**config.mk**
```make
export PLATFORM = ihp-sg13g2
export DESIGN_NAME = ahb_regfile_slave
export DESIGN_NICKNAME = d
export VERILOG_FILES = /design/src/rtl/ahb_pkg.sv /design/src/rtl/ahb_byte_lane_mask.sv /design/src/rtl/ahb_regfile_slave.sv
export SDC_FILE = /design/constraint.sdc
export NUM_CORES = 1
export LEC_CHECK = 0
export BUFFER_PORTS_ARGS = -buffer_cell sg13g2_buf_4
export CAP_MARGIN = 40
export CORE_MARGIN = 35
export CORE_UTILIZATION = 61
export DETAILED_ROUTE_END_ITERATION = 12
export GPL_TIMING_DRIVEN = 1
export PLACE_DENSITY = 0.9
export SETUP_SLACK_MARGIN = 0.15
export SLEW_MARGIN = 20
export SYNTH_ARGS = -nofsm -noshare
export SYNTH_HDL_FRONTEND = slang
export SYNTH_SLANG_ARGS = --single-unit
```
**constraint.sdc**
```tcl
create_clock -name HCLK -period 1.59 [get_ports HCLK]
set_input_delay 0.159 -clock HCLK [delete_from_list [all_inputs] [get_ports HCLK]]
set_output_delay 0.159 -clock HCLK [all_outputs]
set_load 0.02 [all_outputs]
```
**src/rtl/ahb_pkg.sv**
```systemverilog
// Shared AHB-Lite encodings and helpers for the register-file slave.
// The optional read-only upper region is enabled with AHB_SLV_RO_REGION_EN.
package ahb_pkg;

  typedef enum logic [1:0] {
    HTRANS_IDLE   = 2'd0,
    HTRANS_BUSY   = 2'd1,
    HTRANS_NONSEQ = 2'd2,
    HTRANS_SEQ    = 2'd3
  } htrans_e;

  localparam logic [2:0] HSIZE_BYTE  = 3'd0;
  localparam logic [2:0] HSIZE_HALF  = 3'd1;
  localparam logic [2:0] HSIZE_WORD  = 3'd2;
  localparam logic [2:0] HSIZE_DWORD = 3'd3;

  localparam logic HRESP_OKAY  = 1'b0;
  localparam logic HRESP_ERROR = 1'b1;

  typedef enum logic [2:0] {
    ST_IDLE,
    ST_WAIT,
    ST_OKAY,
    ST_ERR1,
    ST_ERR2
  } state_e;

  // Number of byte-offset address bits inside one data word.
  function automatic int lane_lsb(input int data_width);
    return $clog2(data_width / 8);
  endfunction

endpackage

```
**src/rtl/ahb_byte_lane_mask.sv**
```systemverilog
// Byte-lane write strobes from HSIZE and the low address bits of the beat.
module ahb_byte_lane_mask
  import ahb_pkg::*;
#(
  parameter  int DATA_WIDTH = 32,
  localparam int NB         = DATA_WIDTH / 8,
  localparam int LSB        = lane_lsb(DATA_WIDTH),
  localparam int LO_W       = (LSB == 0) ? 1 : LSB
) (
  input  logic [2:0]      size,
  input  logic [LO_W-1:0] addr_lo,
  output logic [NB-1:0]   strb
);

  int nbytes;
  int base;

  always_comb begin
    // NOTE: every variable gets a default first so no path infers a latch.
    nbytes = 0;
    strb   = '0;
    case (size)
      HSIZE_BYTE:  nbytes = 1;
      HSIZE_HALF:  nbytes = 2;
      HSIZE_WORD:  nbytes = 4;
      HSIZE_DWORD: nbytes = 8;
      default:     nbytes = 0;
    endcase
    // Masking with NB-1 keeps an 8-bit bus (no offset bits) on lane 0.
    base = int'(addr_lo) & (NB - 1);
    for (int i = 0; i < NB; i++) begin
      if (i >= base && i < base + nbytes) strb[i] = 1'b1;
    end
  end

endmodule

```
**src/rtl/ahb_regfile_slave.sv**
```systemverilog
// AHB-Lite slave with an integrated register file, wait states and 2-cycle ERROR.
// Define AHB_SLV_RO_REGION_EN to make the upper half of the registers read-only.
module ahb_regfile_slave
  import ahb_pkg::*;
#(
  parameter int ADDR_WIDTH  = 8,
  parameter int DATA_WIDTH  = 32,
  parameter int DEPTH       = 16,
  parameter int WAIT_STATES = 0
) (
  input  logic                  HCLK,
  input  logic                  HRESETn,
  input  logic                  HSEL,
  input  logic [ADDR_WIDTH-1:0] HADDR,
  input  logic                  HWRITE,
  input  logic [2:0]            HSIZE,
  input  logic [2:0]            HBURST,
  input  logic [1:0]            HTRANS,
  input  logic [DATA_WIDTH-1:0] HWDATA,
  input  logic                  HREADY,
  output logic                  HREADYOUT,
  output logic                  HRESP,
  output logic [DATA_WIDTH-1:0] HRDATA
);

  localparam int NB     = DATA_WIDTH / 8;
  localparam int LSB    = lane_lsb(DATA_WIDTH);
  localparam int LO_W   = (LSB == 0) ? 1 : LSB;
  localparam int IDX_W  = ADDR_WIDTH - LSB;
  localparam int RIDX_W = (DEPTH > 1) ? $clog2(DEPTH) : 1;

  state_e                state, state_n, start_state;
  logic [3:0]            wait_cnt;
  logic                  write_q;
  logic [2:0]            size_q;
  logic [LO_W-1:0]       lo_q;
  logic [RIDX_W-1:0]     idx_q;
  logic [IDX_W-1:0]      idx_full;
  logic [ADDR_WIDTH-1:0] align_mask;
  logic                  accept, take, illegal, do_write;
  logic [NB-1:0]         strb;
  logic [DATA_WIDTH-1:0] regs [DEPTH];

  // Burst type and the NONSEQ/SEQ distinction do not affect behaviour.
  logic unused_inputs;
  assign unused_inputs = ^{HBURST, HTRANS[0]};

  assign idx_full   = HADDR[ADDR_WIDTH-1:LSB];
  assign align_mask = ADDR_WIDTH'((32'd1 << HSIZE) - 32'd1);
  assign accept     = HSEL && HREADY && HTRANS[1];
  // A new address phase can only land while no data phase is stalling.
  assign take       = accept && (state inside {ST_IDLE, ST_OKAY, ST_ERR2});
  assign do_write   = (state == ST_OKAY) && write_q;

  always_comb begin
    illegal = (32'(idx_full) >= 32'(DEPTH))
           || (32'(HSIZE) > 32'(LSB))
           || ((HADDR & align_mask) != '0);
`ifdef AHB_SLV_RO_REGION_EN
    if (HWRITE && (32'(idx_full) >= 32'(DEPTH / 2))) illegal = 1'b1;
`endif
    if (illegal)              start_state = ST_ERR1;
    else if (WAIT_STATES > 0) start_state = ST_WAIT;
    else                      start_state = ST_OKAY;
  end

  // State register
  always_ff @(posedge HCLK or negedge HRESETn) begin
    // NOTE: sequential state uses non-blocking assignments so every flop
    // samples pre-edge values regardless of process ordering.
    if (!HRESETn) state <= ST_IDLE;
    else          state <= state_n;
  end

  // Next-state logic
  always_comb begin
    state_n = state;
    case (state)
      ST_IDLE, ST_OKAY, ST_ERR2: state_n = take ? start_state : ST_IDLE;
      ST_WAIT:                   if (wait_cnt == '0) state_n = ST_OKAY;
      ST_ERR1:                   state_n = ST_ERR2;
      default:                   state_n = ST_IDLE;
    endcase
  end

  // Output logic
  always_comb begin
    HREADYOUT = !(state inside {ST_WAIT, ST_ERR1});
    HRESP     = (state inside {ST_ERR1, ST_ERR2}) ? HRESP_ERROR : HRESP_OKAY;
    HRDATA    = '0;
    if (state == ST_OKAY && !write_q) HRDATA = regs[idx_q];
  end

  // Wait counter: loaded on entry to WAIT, ends the stall when it reaches zero.
  always_ff @(posedge HCLK or negedge HRESETn) begin
    if (!HRESETn)                                   wait_cnt <= '0;
    else if (state_n == ST_WAIT && state != ST_WAIT) wait_cnt <= 4'(WAIT_STATES - 1);
    else if (state == ST_WAIT)                      wait_cnt <= wait_cnt - 4'd1;
  end

  always_ff @(posedge HCLK or negedge HRESETn) begin
    if (!HRESETn) begin
      write_q <= 1'b0;
      size_q  <= '0;
      lo_q    <= '0;
      idx_q   <= '0;
    end else if (take) begin
      write_q <= HWRITE;
      size_q  <= HSIZE;
      lo_q    <= HADDR[LO_W-1:0];
      idx_q   <= idx_full[RIDX_W-1:0];
    end
  end

  ahb_byte_lane_mask #(.DATA_WIDTH(DATA_WIDTH)) u_mask (
    .size    (size_q),
    .addr_lo (lo_q),
    .strb    (strb)
  );

  // Writes commit at the edge that ends the OKAY data phase, so a pipelined
  // read of the same register in the next beat already sees the new value.
  always_ff @(posedge HCLK or negedge HRESETn) begin
    // NOTE: this bank is flops with a defined reset value, not a RAM macro,
    // so clearing every entry on reset is intended.
    if (!HRESETn) begin
      for (int r = 0; r < DEPTH; r++) regs[r] <= '0;
    end else if (do_write) begin
      for (int b = 0; b < NB; b++) begin
        if (strb[b]) regs[idx_q][8*b +: 8] <= HWDATA[8*b +: 8];
      end
    end
  end

endmodule

```
==> flow_summary.json, run 1 <==
{
  "status": "finished with violations",
  "violations": "max-fanout violations, negative setup slack",
  "power_leakage_uw": 1.89,
  "tns_ns": -8.98,
  "synth_ff_type": "dfrbpq_1",
  "syn_to_final_growth_pct": 18.2,
  "end_kind": "output pin",
  "hold_start": "HADDR[6]",
  "worst_path_most_repeated_cell": "buf_8",
  "layout.nets": 2113,
  "period_share": 1.20,
  "yosys.area.top_type": "dfrbpq_1",
  "report.final.slew_viol_count": 0,
  "synth_xor_xnor_area_share": 0.000942,
  "crit_arrival_ns": 1.74,
  "yosysTopAreaCellShare": 0.561,
  "synth-compound-area-share": 0.0224,
  "seq_area_frac_synth": 0.561,
  "max_freq_mhz": 525,
  "tritoncts": "done",
  "cp_cell_sequence": "buf_8 > nand2b_2 > nor4_2 > buf_2 > buf_8 > a22oi_1 > o21ai_1 > buf_4",
  "r2r_start": "state[2]$_DFF_PN0_",
  "clock_path_buffers": 3,
  "rr_endpoint": "regs[87]$_DFFE_PN0P_",
  "fin_util": 0.730,
  "grt_pass1_vias": 17483,
  "place_inst": 1879,
  "vias": 17667,
  "die_y_um": 345,
  "fin_ws_ns": -0.313,
  "yosys_warnings": 1,
  "setup_viol": 56,
  "clkSlewWorstSetupHoldPaths_ns": 0.02,
  "fin_worst_skew_ns": 0.0137,
  "whs_endpoint": "state[0]$_DFF_PN0_",
  "yosys.area_share.simple": 0.0404,
  "rows": 72,
  "io_pins": 87,
  "drc": 0,
  "slew_headroom": 0.878,
  "crit_type": "reg -> out",
  "tightestPinTransition_ns": 0.305,
  "synth-seq-cells": 529,
  "initial_core_util": 0.618,
  "drive_above_1_share": 0.216,
  "powerDensity_nw_per_um2": 772,
  "synth.distinct_cells": 34,
  "regToRegSetupSlack_ns": -0.07,
  "hp-class": "in -> reg",
  "die_width_um": 345,
  "cts_root_buf": "buf_8",
  "timing.final.hold_violations": 0,
  "grt-ovfl-total": 0,
  "grt_use_total": 0.108,
  "drv_fanout": 1,
  "wl_per_cell_um": 53.1,
  "antenna_found_initial": 0,
  "core_um2": 74900,
  "synth.avg_cell_area_um2": 27.6,
  "netlist_top_cells_count": "dfrbpq_1 (529), mux2_1 (524), mux4_1 (128), buf_4 (76), buf_1 (51)",
  "viasPerCell": 8.52,
  "antennaDiodeCount": 0,
  "cpPeakStageDelay_ns": 0.24,
  "vdd.ir_drop.worst_uv": 14400,
  "tap_cells": 0,
  "final.fill_count": 2395,
  "grt_max_degree": 17,
  "h-tree-depth": 4,
  "max_cap_viol_count": 0,
  "routabilityCongestion": 0.500,
  "period_needed_ns": 1.90,
  "dp_hpwl_um": 59000,
  "synthTopCellsByArea": "dfrbpq_1 (56%), mux2_1 (21%), mux4_1 (11%)",
  "synth_area_um2": 46200,
  "hold_depth": 4,
  "cts.sinks": 529,
  "syn_inst": 1677,
  "grt_setup_unrepaired": "true",
  "wl_um": 110000,
  "crit_required_ns": 1.43,
  "synth_comb_area_leader": "multiplexers",
  "drtAntennaViolNets": 0,
  "die-area_um2": 119000,
  "worstPathMaxFanout": 8,
  "worst_r2r_path_depth": 10,
  "grt_pass1_wl_um": 148000,
  "yosysMostFrequentCell": "dfrbpq_1",
  "numCtsBuffers": 84,
  "synth_mux_area_frac": 0.311,
  "drt_first_pass_iters": 5,
  "port_buffers": 82,
  "fin_cells": 2073,
  "startpoint_type": "flip-flop",
  "synth_nets": 1730,
  "insertion_delay_ns": 0.42,
  "drt_iter0_drc": 1524,
  "cp_slowest_cell": "dfrbpq_2"
}
## how the worst max path moves through the flow
stage / start / end / slack (ns)
after detailed placement: state[2]$_DFF_PN0_ / HRDATA[8] / -0.04
after floorplan: idx_q[1]$_DFFE_PN0P_ / HRDATA[21] / 0.32
after global placement: state[2]$_DFF_PN0_ / HRDATA[8] / 0.007
after global routing: state[2]$_DFF_PN0_ / HRDATA[14] / -0.44
after CTS: state[2]$_DFF_PN0_ / HRDATA[11] / -0.28
final: idx_q[2]$_DFFE_PN0P_ / HRDATA[14] / -0.31
## cells in the final DEF (no fill, tap or decap)
master         Yosys  routed
mux2_1           524     524
dfrbpq_1         529     523
buf_1             51     209
mux4_1           128     128
buf_4             76     116
buf_16             4     103
buf_8             35      99
buf_2             39      44
dlygate4sd3_1      0      38
o21ai_1           36      36
nor2b_1           39      33
a21oi_1           34      32
a22oi_1           32      32
nand2_2           20      29
nor4_2            22      24
nand4_1           13      13
nand2b_1          14      12
nand2_1           21      12
nor2_2             6       9
nor2b_2            1       7
nor2_1            10       7
dfrbpq_2           0       6
or2_1              5       5
and2_1             7       5
inv_1              3       4
nand2b_2           2       4
a21oi_2            1       3
nor3_1             3       3
a21o_1             3       3
nor4_1             4       2
and2_2             0       2
xor2_1             2       2
or4_1              1       1
nand3_1            1       1
or2_2              1       1
xnor2_1            1       1
## per-stage QoR
stage          hold slack, ns  instance area (um2)  power (uW)  worst slack [ns]
6_report                0.105                54600       42200            -0.313
5_1_grt                0.0462                54600       42800            -0.445
4_1_cts                0.0463                53800       41100            -0.276
3_5_place_dp            0.273                47300       27500           -0.0428
3_3_place_gp            0.267                47300       27200           0.00683
2_1_floorplan           0.256                46200       26100             0.318
## flip-flops by register name, summed over array words and instances (netlist names)
signal,count
idx_q,4
lo_q,2
regs,512
size_q,3
state,3
wait_cnt,4
write_q,1
## cells by family after synthesis
| family | after synthesis |
|---|---|
| and+or+nand+nor | 170 |
| DFF | 529 |
| buffers and inverters | 217 |
| AOI/OAI and AO/OA | 106 |
| xor gates and xnor gates | 3 |
| muxes | 652 |
## timing repair
item | CTS | global route
setup buffers | 38 | 19
hold buffers | 38 | 0
gates resized for setup | 162 | 86
setup endpoints to repair | 499 | 542
pin swaps | 37 | 17
endpoints found under the hold margin | 87 | 0
## worst max-delay path, delay by kind of cell (launching register included)
family,cells,cell delay (ns)
and+or+nand+nor,2,0.33
buffers and inverters,4,0.58
AOI/OAI and AO/OA,2,0.18
DFF,1,0.24
## area by class of cell
class	instances	area (um2)	area share
Timing Repair Buffer	511	6800	0.125
Sequential cell	529	25900	0.475
Multi-Input combinational cell	931	17400	0.319
Clock buffer	98	4420	0.0810
Clock inverter	1	5.44	0.0000997
Inverter	3	16.3	0.000299
## routing by layer
| metal | share of wire | routed length (um) | global-route usage | vias to the layer above |
|---|---|---|---|---|
| Metal5 | 0.00070 | 77 | 0 | - |
| Metal4 | 0.10 | 11000 | 0.00758 | 17 |
| Metal3 | 0.40 | 43500 | 0.157 | 1229 |
| Metal2 | 0.50 | 55500 | 0.281 | 8941 |
| Metal1 | - | - | - | 7480 |
## power breakdown
group,switching [uW],total [uW],internal [uW]
clock,4530,13400,8900
sequential,677,20000,19300
combinational,3830,8780,4950
total,9030,42200,33100
Note: power is estimated with default switching activity, not from simulation.
==> inputs of run 2 (changes only) <==
--- a/config.mk
+++ b/config.mk
@@ -5,13 +5,14 @@
 export SDC_FILE = /design/constraint.sdc
 export NUM_CORES = 1
 export LEC_CHECK = 0
+export ABC_AREA = 1
 export BUFFER_PORTS_ARGS = -buffer_cell sg13g2_buf_4
 export CAP_MARGIN = 40
-export CORE_MARGIN = 35
-export CORE_UTILIZATION = 61
+export CORE_MARGIN = 20
+export CORE_UTILIZATION = 62
 export DETAILED_ROUTE_END_ITERATION = 12
 export GPL_TIMING_DRIVEN = 1
-export PLACE_DENSITY = 0.9
+export PLACE_DENSITY = 0.91
 export SETUP_SLACK_MARGIN = 0.15
 export SLEW_MARGIN = 20
 export SYNTH_ARGS = -nofsm -noshare
==> flow_summary.json, run 2 <==
{
  "slew_headroom": 0.829,
  "largestRegisters": "regs (512), idx_q (4), wait_cnt (4)",
  "power_leakage_uw": 1.81,
  "vdd.ir_drop.worst_uv": 33100,
  "drt-metal2-wl_um": 70400,
  "synth-seq-cells": 529,
  "fin_worst_skew_ns": 0.0199,
  "violations": "max-fanout violations, negative setup slack",
  "yosysMostFrequentCell": "nand2_1",
  "grt_setup_unrepaired": "true",
  "drt_iter0_drc": 5046,
  "initial_core_util": 0.633,
  "drive_above_1_share": 0.268,
  "synth_nets": 3479,
  "period_needed_ns": 1.95,
  "drv_fanout": 1,
  "wl_um": 177000,
  "numCtsBuffers": 84,
  "crit_arrival_ns": 1.80,
  "drc": 0,
  "pre_cts_slack_ns": -0.0815,
  "die_width_um": 325,
  "netlist_top_cells_count": "nand2_1 (1363), dfrbpq_1 (529), nor2_1 (342), o21ai_1 (342), nand3_1 (320)",
  "top_register": "regs",
  "io_pins": 87,
  "insertion_delay_ns": 0.35,
  "yosys_warnings": 1,
  "port_buffers": 82,
  "final_cell_mix": "nand2_1 (1131), dfrbpq_1 (522), buf_1 (350)",
  "crit_type": "reg -> out",
  "finalPower_uw": 53100,
  "period_share": 1.23,
  "timing.final.hold_violations": 0,
  "max_cap_viol_count": 0,
  "layout.nets": 4059,
  "dr_wl_metal3_um": 61900,
  "yosys.area.top_type": "dfrbpq_1",
  "synthTopCellsByArea": "dfrbpq_1 (51%), nand2_1 (20%), o21ai_1 (6.1%)",
  "drtAntennaViolNets": 0,
  "seq_area_frac_synth": 0.513,
  "grt_pass1_vias": 26928,
  "synth_mux_area_frac": 0.000718,
  "clkSlewWorstSetupHoldPaths_ns": 0.03,
  "layout_commonest_cell": "nand2_1",
  "antenna_found_initial": 0,
  "synth.avg_cell_area_um2": 14.7,
  "h-tree-depth": 4,
  "dr_wl_metal4_um": 43400,
  "synth_xor_xnor_area_share": 0.00115,
  "highest_layer": "Metal5",
  "synth_ff_type": "dfrbpq_1",
  "crit_required_ns": 1.43,
  "tritoncts": "done",
  "syn_to_final_growth_pct": 26.8,
  "synth-compound-area-share": 0.0693,
  "drt_first_pass_iters": 8,
  "yosysTopAreaCellShare": 0.513,
  "grt_pass1_wl_um": 212000,
  "worstPathMaxFanout": 8,
  "rows": 74,
  "setup_viol": 230,
  "grt-ovfl-total": 0,
  "tightestPinTransition_ns": 0.428,
  "synth_comb_area_leader": "simple AND/OR/NAND/NOR gates",
  "wl_per_cell_um": 44.1,
  "grt_max_degree": 17,
  "yosys.area_share.simple": 0.315,
  "syn_inst": 3426,
  "vias": 32197,
  "grt_use_total": 0.171,
  "clock_path_buffers": 3,
  "routabilityCongestion": 0.497,
  "cts.sinks": 529,
  "report.final.slew_viol_count": 0,
  "core_um2": 79800,
  "end_kind": "output pin",
  "powerDensity_nw_per_um2": 830,
  "status": "finished with violations",
  "synth.distinct_cells": 28,
  "final.fill_count": 2285,
  "die_y_um": 325,
  "max_freq_mhz": 512,
  "seq_area_um2": 25900,
  "die-area_um2": 106000,
  "viasPerCell": 8.01,
  "fin_ws_ns": -0.364,
  "largest_reg_flops": 512,
  "synth_area_um2": 50500,
  "startpoint_type": "flip-flop",
  "dp_hpwl_um": 77700,
  "multi_input_area_um2": 21300,
  "hp-class": "in -> reg",
  "antennaDiodeCount": 0,
  "tap_cells": 0,
  "cts_root_buf": "buf_16"
}
## run 2: worst max-delay path, stage by stage (launching register included)
cell and delay (ns):
dfrbpq_2 0.25, buf_2 0.11, nand2_2 0.10, inv_8 0.12
buf_16 0.11, buf_8 0.09, nand2_1 0.08, nand2_1 0.06
nor2_1 0.06, nor2_1 0.14, nor2_2 0.11, a21oi_2 0.11
buf_8 0.11
## run 2: final timing paths
kind	endpoint	cells after the start	slack (ns)	startpoint
worst max-delay path	HRDATA[4]	12	-0.36	idx_q[0]$_DFFE_PN0P_
worst min-delay path	regs[247]$_DFFE_PN0P_	3	0.04	HWDATA[23]
worst max register to register	regs[408]$_DFFE_PN0P_	9	-0.17	idx_q[3]$_DFFE_PN0P_
worst min register to register	regs[126]$_DFFE_PN0P_	2	0.29	regs[126]$_DFFE_PN0P_
max in group asynchronous	regs[416]$_DFFE_PN0P_	4	0.70	HRESETn
min in group asynchronous	regs[212]$_DFFE_PN0P_	1	0.10	HRESETn
## run 2: cells by family (layout without fill, tap and decap cells)
group | Yosys count | after routing
simple gates | 2084 | 2084
flops | 529 | 529
buf+inv | 421 | 1014
compound gates | 386 | 386
xor+xnor | 4 | 4
mux | 2 | 2
## run 2: through the flow
| step | setup TNS (ns) | utilization | cell area, um2 | hold slack (ns) | std cells |
|---|---|---|---|---|---|
| 3_3_place_gp | -0.287 | 0.656 | 52300 | 0.275 | 3749 |
| 3_5_place_dp | -0.523 | 0.656 | 52300 | 0.278 | 3749 |
| 4_1_cts | -4.14 | 0.757 | 60400 | 0.00498 | 3932 |
| 6_report | -17.19 | 0.803 | 64000 | 0.0353 | 4019 |
| 2_1_floorplan | 0 | - | 50500 | 0.256 | 3426 |
| 5_1_grt | -30.34 | 0.803 | 64000 | -0.000767 | 4019 |
## run 2: repair_timing
item	4_1_cts	5_1_grt
hold buffers	13	2
gates resized for setup	461	507
pin swaps	119	165
setup buffers	71	85
endpoints found under the setup margin	431	543
hold endpoints to repair	18	2
## run 2: layout make-up
type                    instances  share of cell area
repair buffers                802               0.182
clock inverters                 1           0.0000850
inverters                     113              0.0103
multi-input cells            2476               0.333
clock buffers                  98              0.0694
flip-flops and latches        529               0.405
## run 2: per-layer routing
metal / GRT usage / vias to the layer above
Metal4: 0.0574 / 296
Metal2: 0.431 / 14828
Metal1: - / 12413
Metal5: 0.00205 / -
Metal3: 0.223 / 4660
## run 2: power by group
group	internal [uW]	switching, uW
registers	19900	1420
logic	6930	11100
clock network	8950	4830
total	35800	17300
==> inputs of run 3 (changes only) <==
--- a/config.mk
+++ b/config.mk
@@ -12,8 +12,10 @@
 export CORE_UTILIZATION = 62
 export DETAILED_ROUTE_END_ITERATION = 12
 export GPL_TIMING_DRIVEN = 1
-export PLACE_DENSITY = 0.91
+export HOLD_SLACK_MARGIN = 0.12
+export PLACE_DENSITY = 0.83
 export SETUP_SLACK_MARGIN = 0.15
+export SKIP_CTS_REPAIR_TIMING = 1
 export SLEW_MARGIN = 20
 export SYNTH_ARGS = -nofsm -noshare
 export SYNTH_HDL_FRONTEND = slang
==> flow_summary.json, run 3 (synthesis gave the netlist of run 2 again) <==
{
  "syn_to_final_growth_pct": 19.7,
  "numCtsBuffers": 84,
  "slew_headroom": 0.875,
  "insertion_delay_ns": 0.33,
  "die-area_um2": 106000,
  "initial_core_util": 0.633,
  "pre_cts_slack_ns": -0.0136,
  "top_register": "regs",
  "max_cap_viol_count": 0,
  "viasPerCell": 6.67,
  "hp-class": "in -> reg",
  "drtAntennaViolNets": 0,
  "io_pins": 87,
  "worst-path-buf-inv": 5,
  "antenna_found_initial": 0,
  "grt_pass1_wl_um": 168000,
  "largestRegisters": "regs (512), idx_q (4), wait_cnt (4)",
  "drive_above_1_share": 0.208,
  "drv_fanout": 1,
  "fin_worst_skew_ns": 0.00734,
  "final_cell_mix": "nand2_1 (1267), dfrbpq_1 (525), buf_1 (345)",
  "clock_path_buffers": 3,
  "vias": 26245,
  "tap_cells": 0,
  "core_um2": 79800,
  "end_kind": "output pin",
  "max_freq_mhz": 568,
  "power_leakage_uw": 1.83,
  "powerDensity_nw_per_um2": 790,
  "fin_area_um2": 60500,
  "drc": 0,
  "vdd.ir_drop.worst_uv": 26500,
  "crit_arrival_ns": 1.60,
  "seq_area_um2": 25900,
  "worstPathMaxFanout": 8,
  "dp_hpwl_um": 78400,
  "placed_area_um2": 52400,
  "startpoint_type": "flip-flop",
  "layout.nets": 3975,
  "crit_required_ns": 1.43,
  "cts_root_buf": "buf_16",
  "fin_ws_ns": -0.172,
  "violations": "max-fanout violations, negative setup slack",
  "period_needed_ns": 1.76,
  "report.final.slew_viol_count": 0,
  "h-tree-depth": 4,
  "cp_slowest_cell": "dfrbpq_2",
  "cp_cell_sequence": "inv_4 > nor2_2 > buf_8 > buf_16 > buf_2 > nand2_2 > nand2_1 > nor2_1 > nor2_1 > nor2_2 > a21oi_2 > buf_8",
  "fin_util": 0.758,
  "clkSlewWorstSetupHoldPaths_ns": 0.02,
  "cpPeakStageDelay_ns": 0.23,
  "period_share": 1.11,
  "wl_um": 116000,
  "tritoncts": "done",
  "crit_type": "reg -> out",
  "antennaDiodeCount": 0,
  "grt_max_degree": 17,
  "port_buffers": 82,
  "final.fill_count": 3005,
  "drt_first_pass_iters": 5,
  "wl_per_cell_um": 29.5,
  "cts.sinks": 529,
  "rows": 74,
  "crit_family": "simple AND/OR/NAND/NOR gates",
  "routabilityCongestion": 0.500,
  "tightestPinTransition_ns": 0.313,
  "die_width_um": 325,
  "setup_viol": 32,
  "largest_reg_flops": 512,
  "timing.final.hold_violations": 0,
  "status": "finished with violations",
  "layout_commonest_cell": "nand2_1",
  "grt_pass1_vias": 24056,
  "die_y_um": 325,
  "drt_iter0_drc": 2215,
  "grt_setup_unrepaired": "true",
  "grt-ovfl-total": 0,
  "grt_use_total": 0.131,
  "multi_input_area_um2": 20800
}
## run 3: where the power goes
| part | total [uW] | switching [uW] | internal [uW] |
|---|---|---|---|
| Clock | 13200 | 4260 | 8940 |
| Sequential | 21000 | 1040 | 19900 |
| Combinational | 13600 | 8240 | 5340 |
| Total | 47800 | 13500 | 34200 |
## run 3: worst min-delay path: cells and delay by family
family                 cells  cell delay, ns
AO/OA/AOI/OAI              1            0.09
buffers and inverters      2            0.18
## run 3: worst paths after layout
kind | startpoint | end | slack [ns] | depth (start not counted)
min in group asynchronous | HRESETn | regs[13]$_DFFE_PN0P_ | 0.22 | 2
max in group asynchronous | HRESETn | regs[344]$_DFFE_PN0P_ | 0.80 | 4
min | HWDATA[26] | regs[346]$_DFFE_PN0P_ | 0.15 | 3
min reg2reg | regs[290]$_DFFE_PN0P_ | regs[290]$_DFFE_PN0P_ | 0.28 | 2
max | idx_q[0]$_DFFE_PN0P_ | HRDATA[6] | -0.17 | 12
max reg2reg | idx_q[1]$_DFFE_PN0P_ | regs[508]$_DFFE_PN0P_ | 0.05 | 9
## run 3: area by class of cell
type                       count  share of cell area
clock buffer                  98              0.0735
clock inverter                 1           0.0000900
inverter                     113              0.0107
multi-input combinational   2476               0.343
sequential                   529               0.429
timing repair buffer         718               0.144
## run 3: metal layers
layer,vias to the layer above,share of wire,wire (um),GRT usage
Metal5,-,0.0026,299,0
Metal4,31,0.094,10900,0.00439
Metal3,1617,0.40,46900,0.196
Metal2,12346,0.50,58200,0.339
Metal1,12251,-,-,-
## run 3: metrics by stage
step	total power [uW]	instances	setup TNS, ns	hold WS, ns
floorplan	27600	3426	0	0.256
global placement	30600	3758	0	0.275
detailed placement	31100	3758	-0.0136	0.278
CTS	44400	3857	-11.09	-0.0276
global route	49400	3935	-7.22	0.120
finish	47800	3935	-3.92	0.147
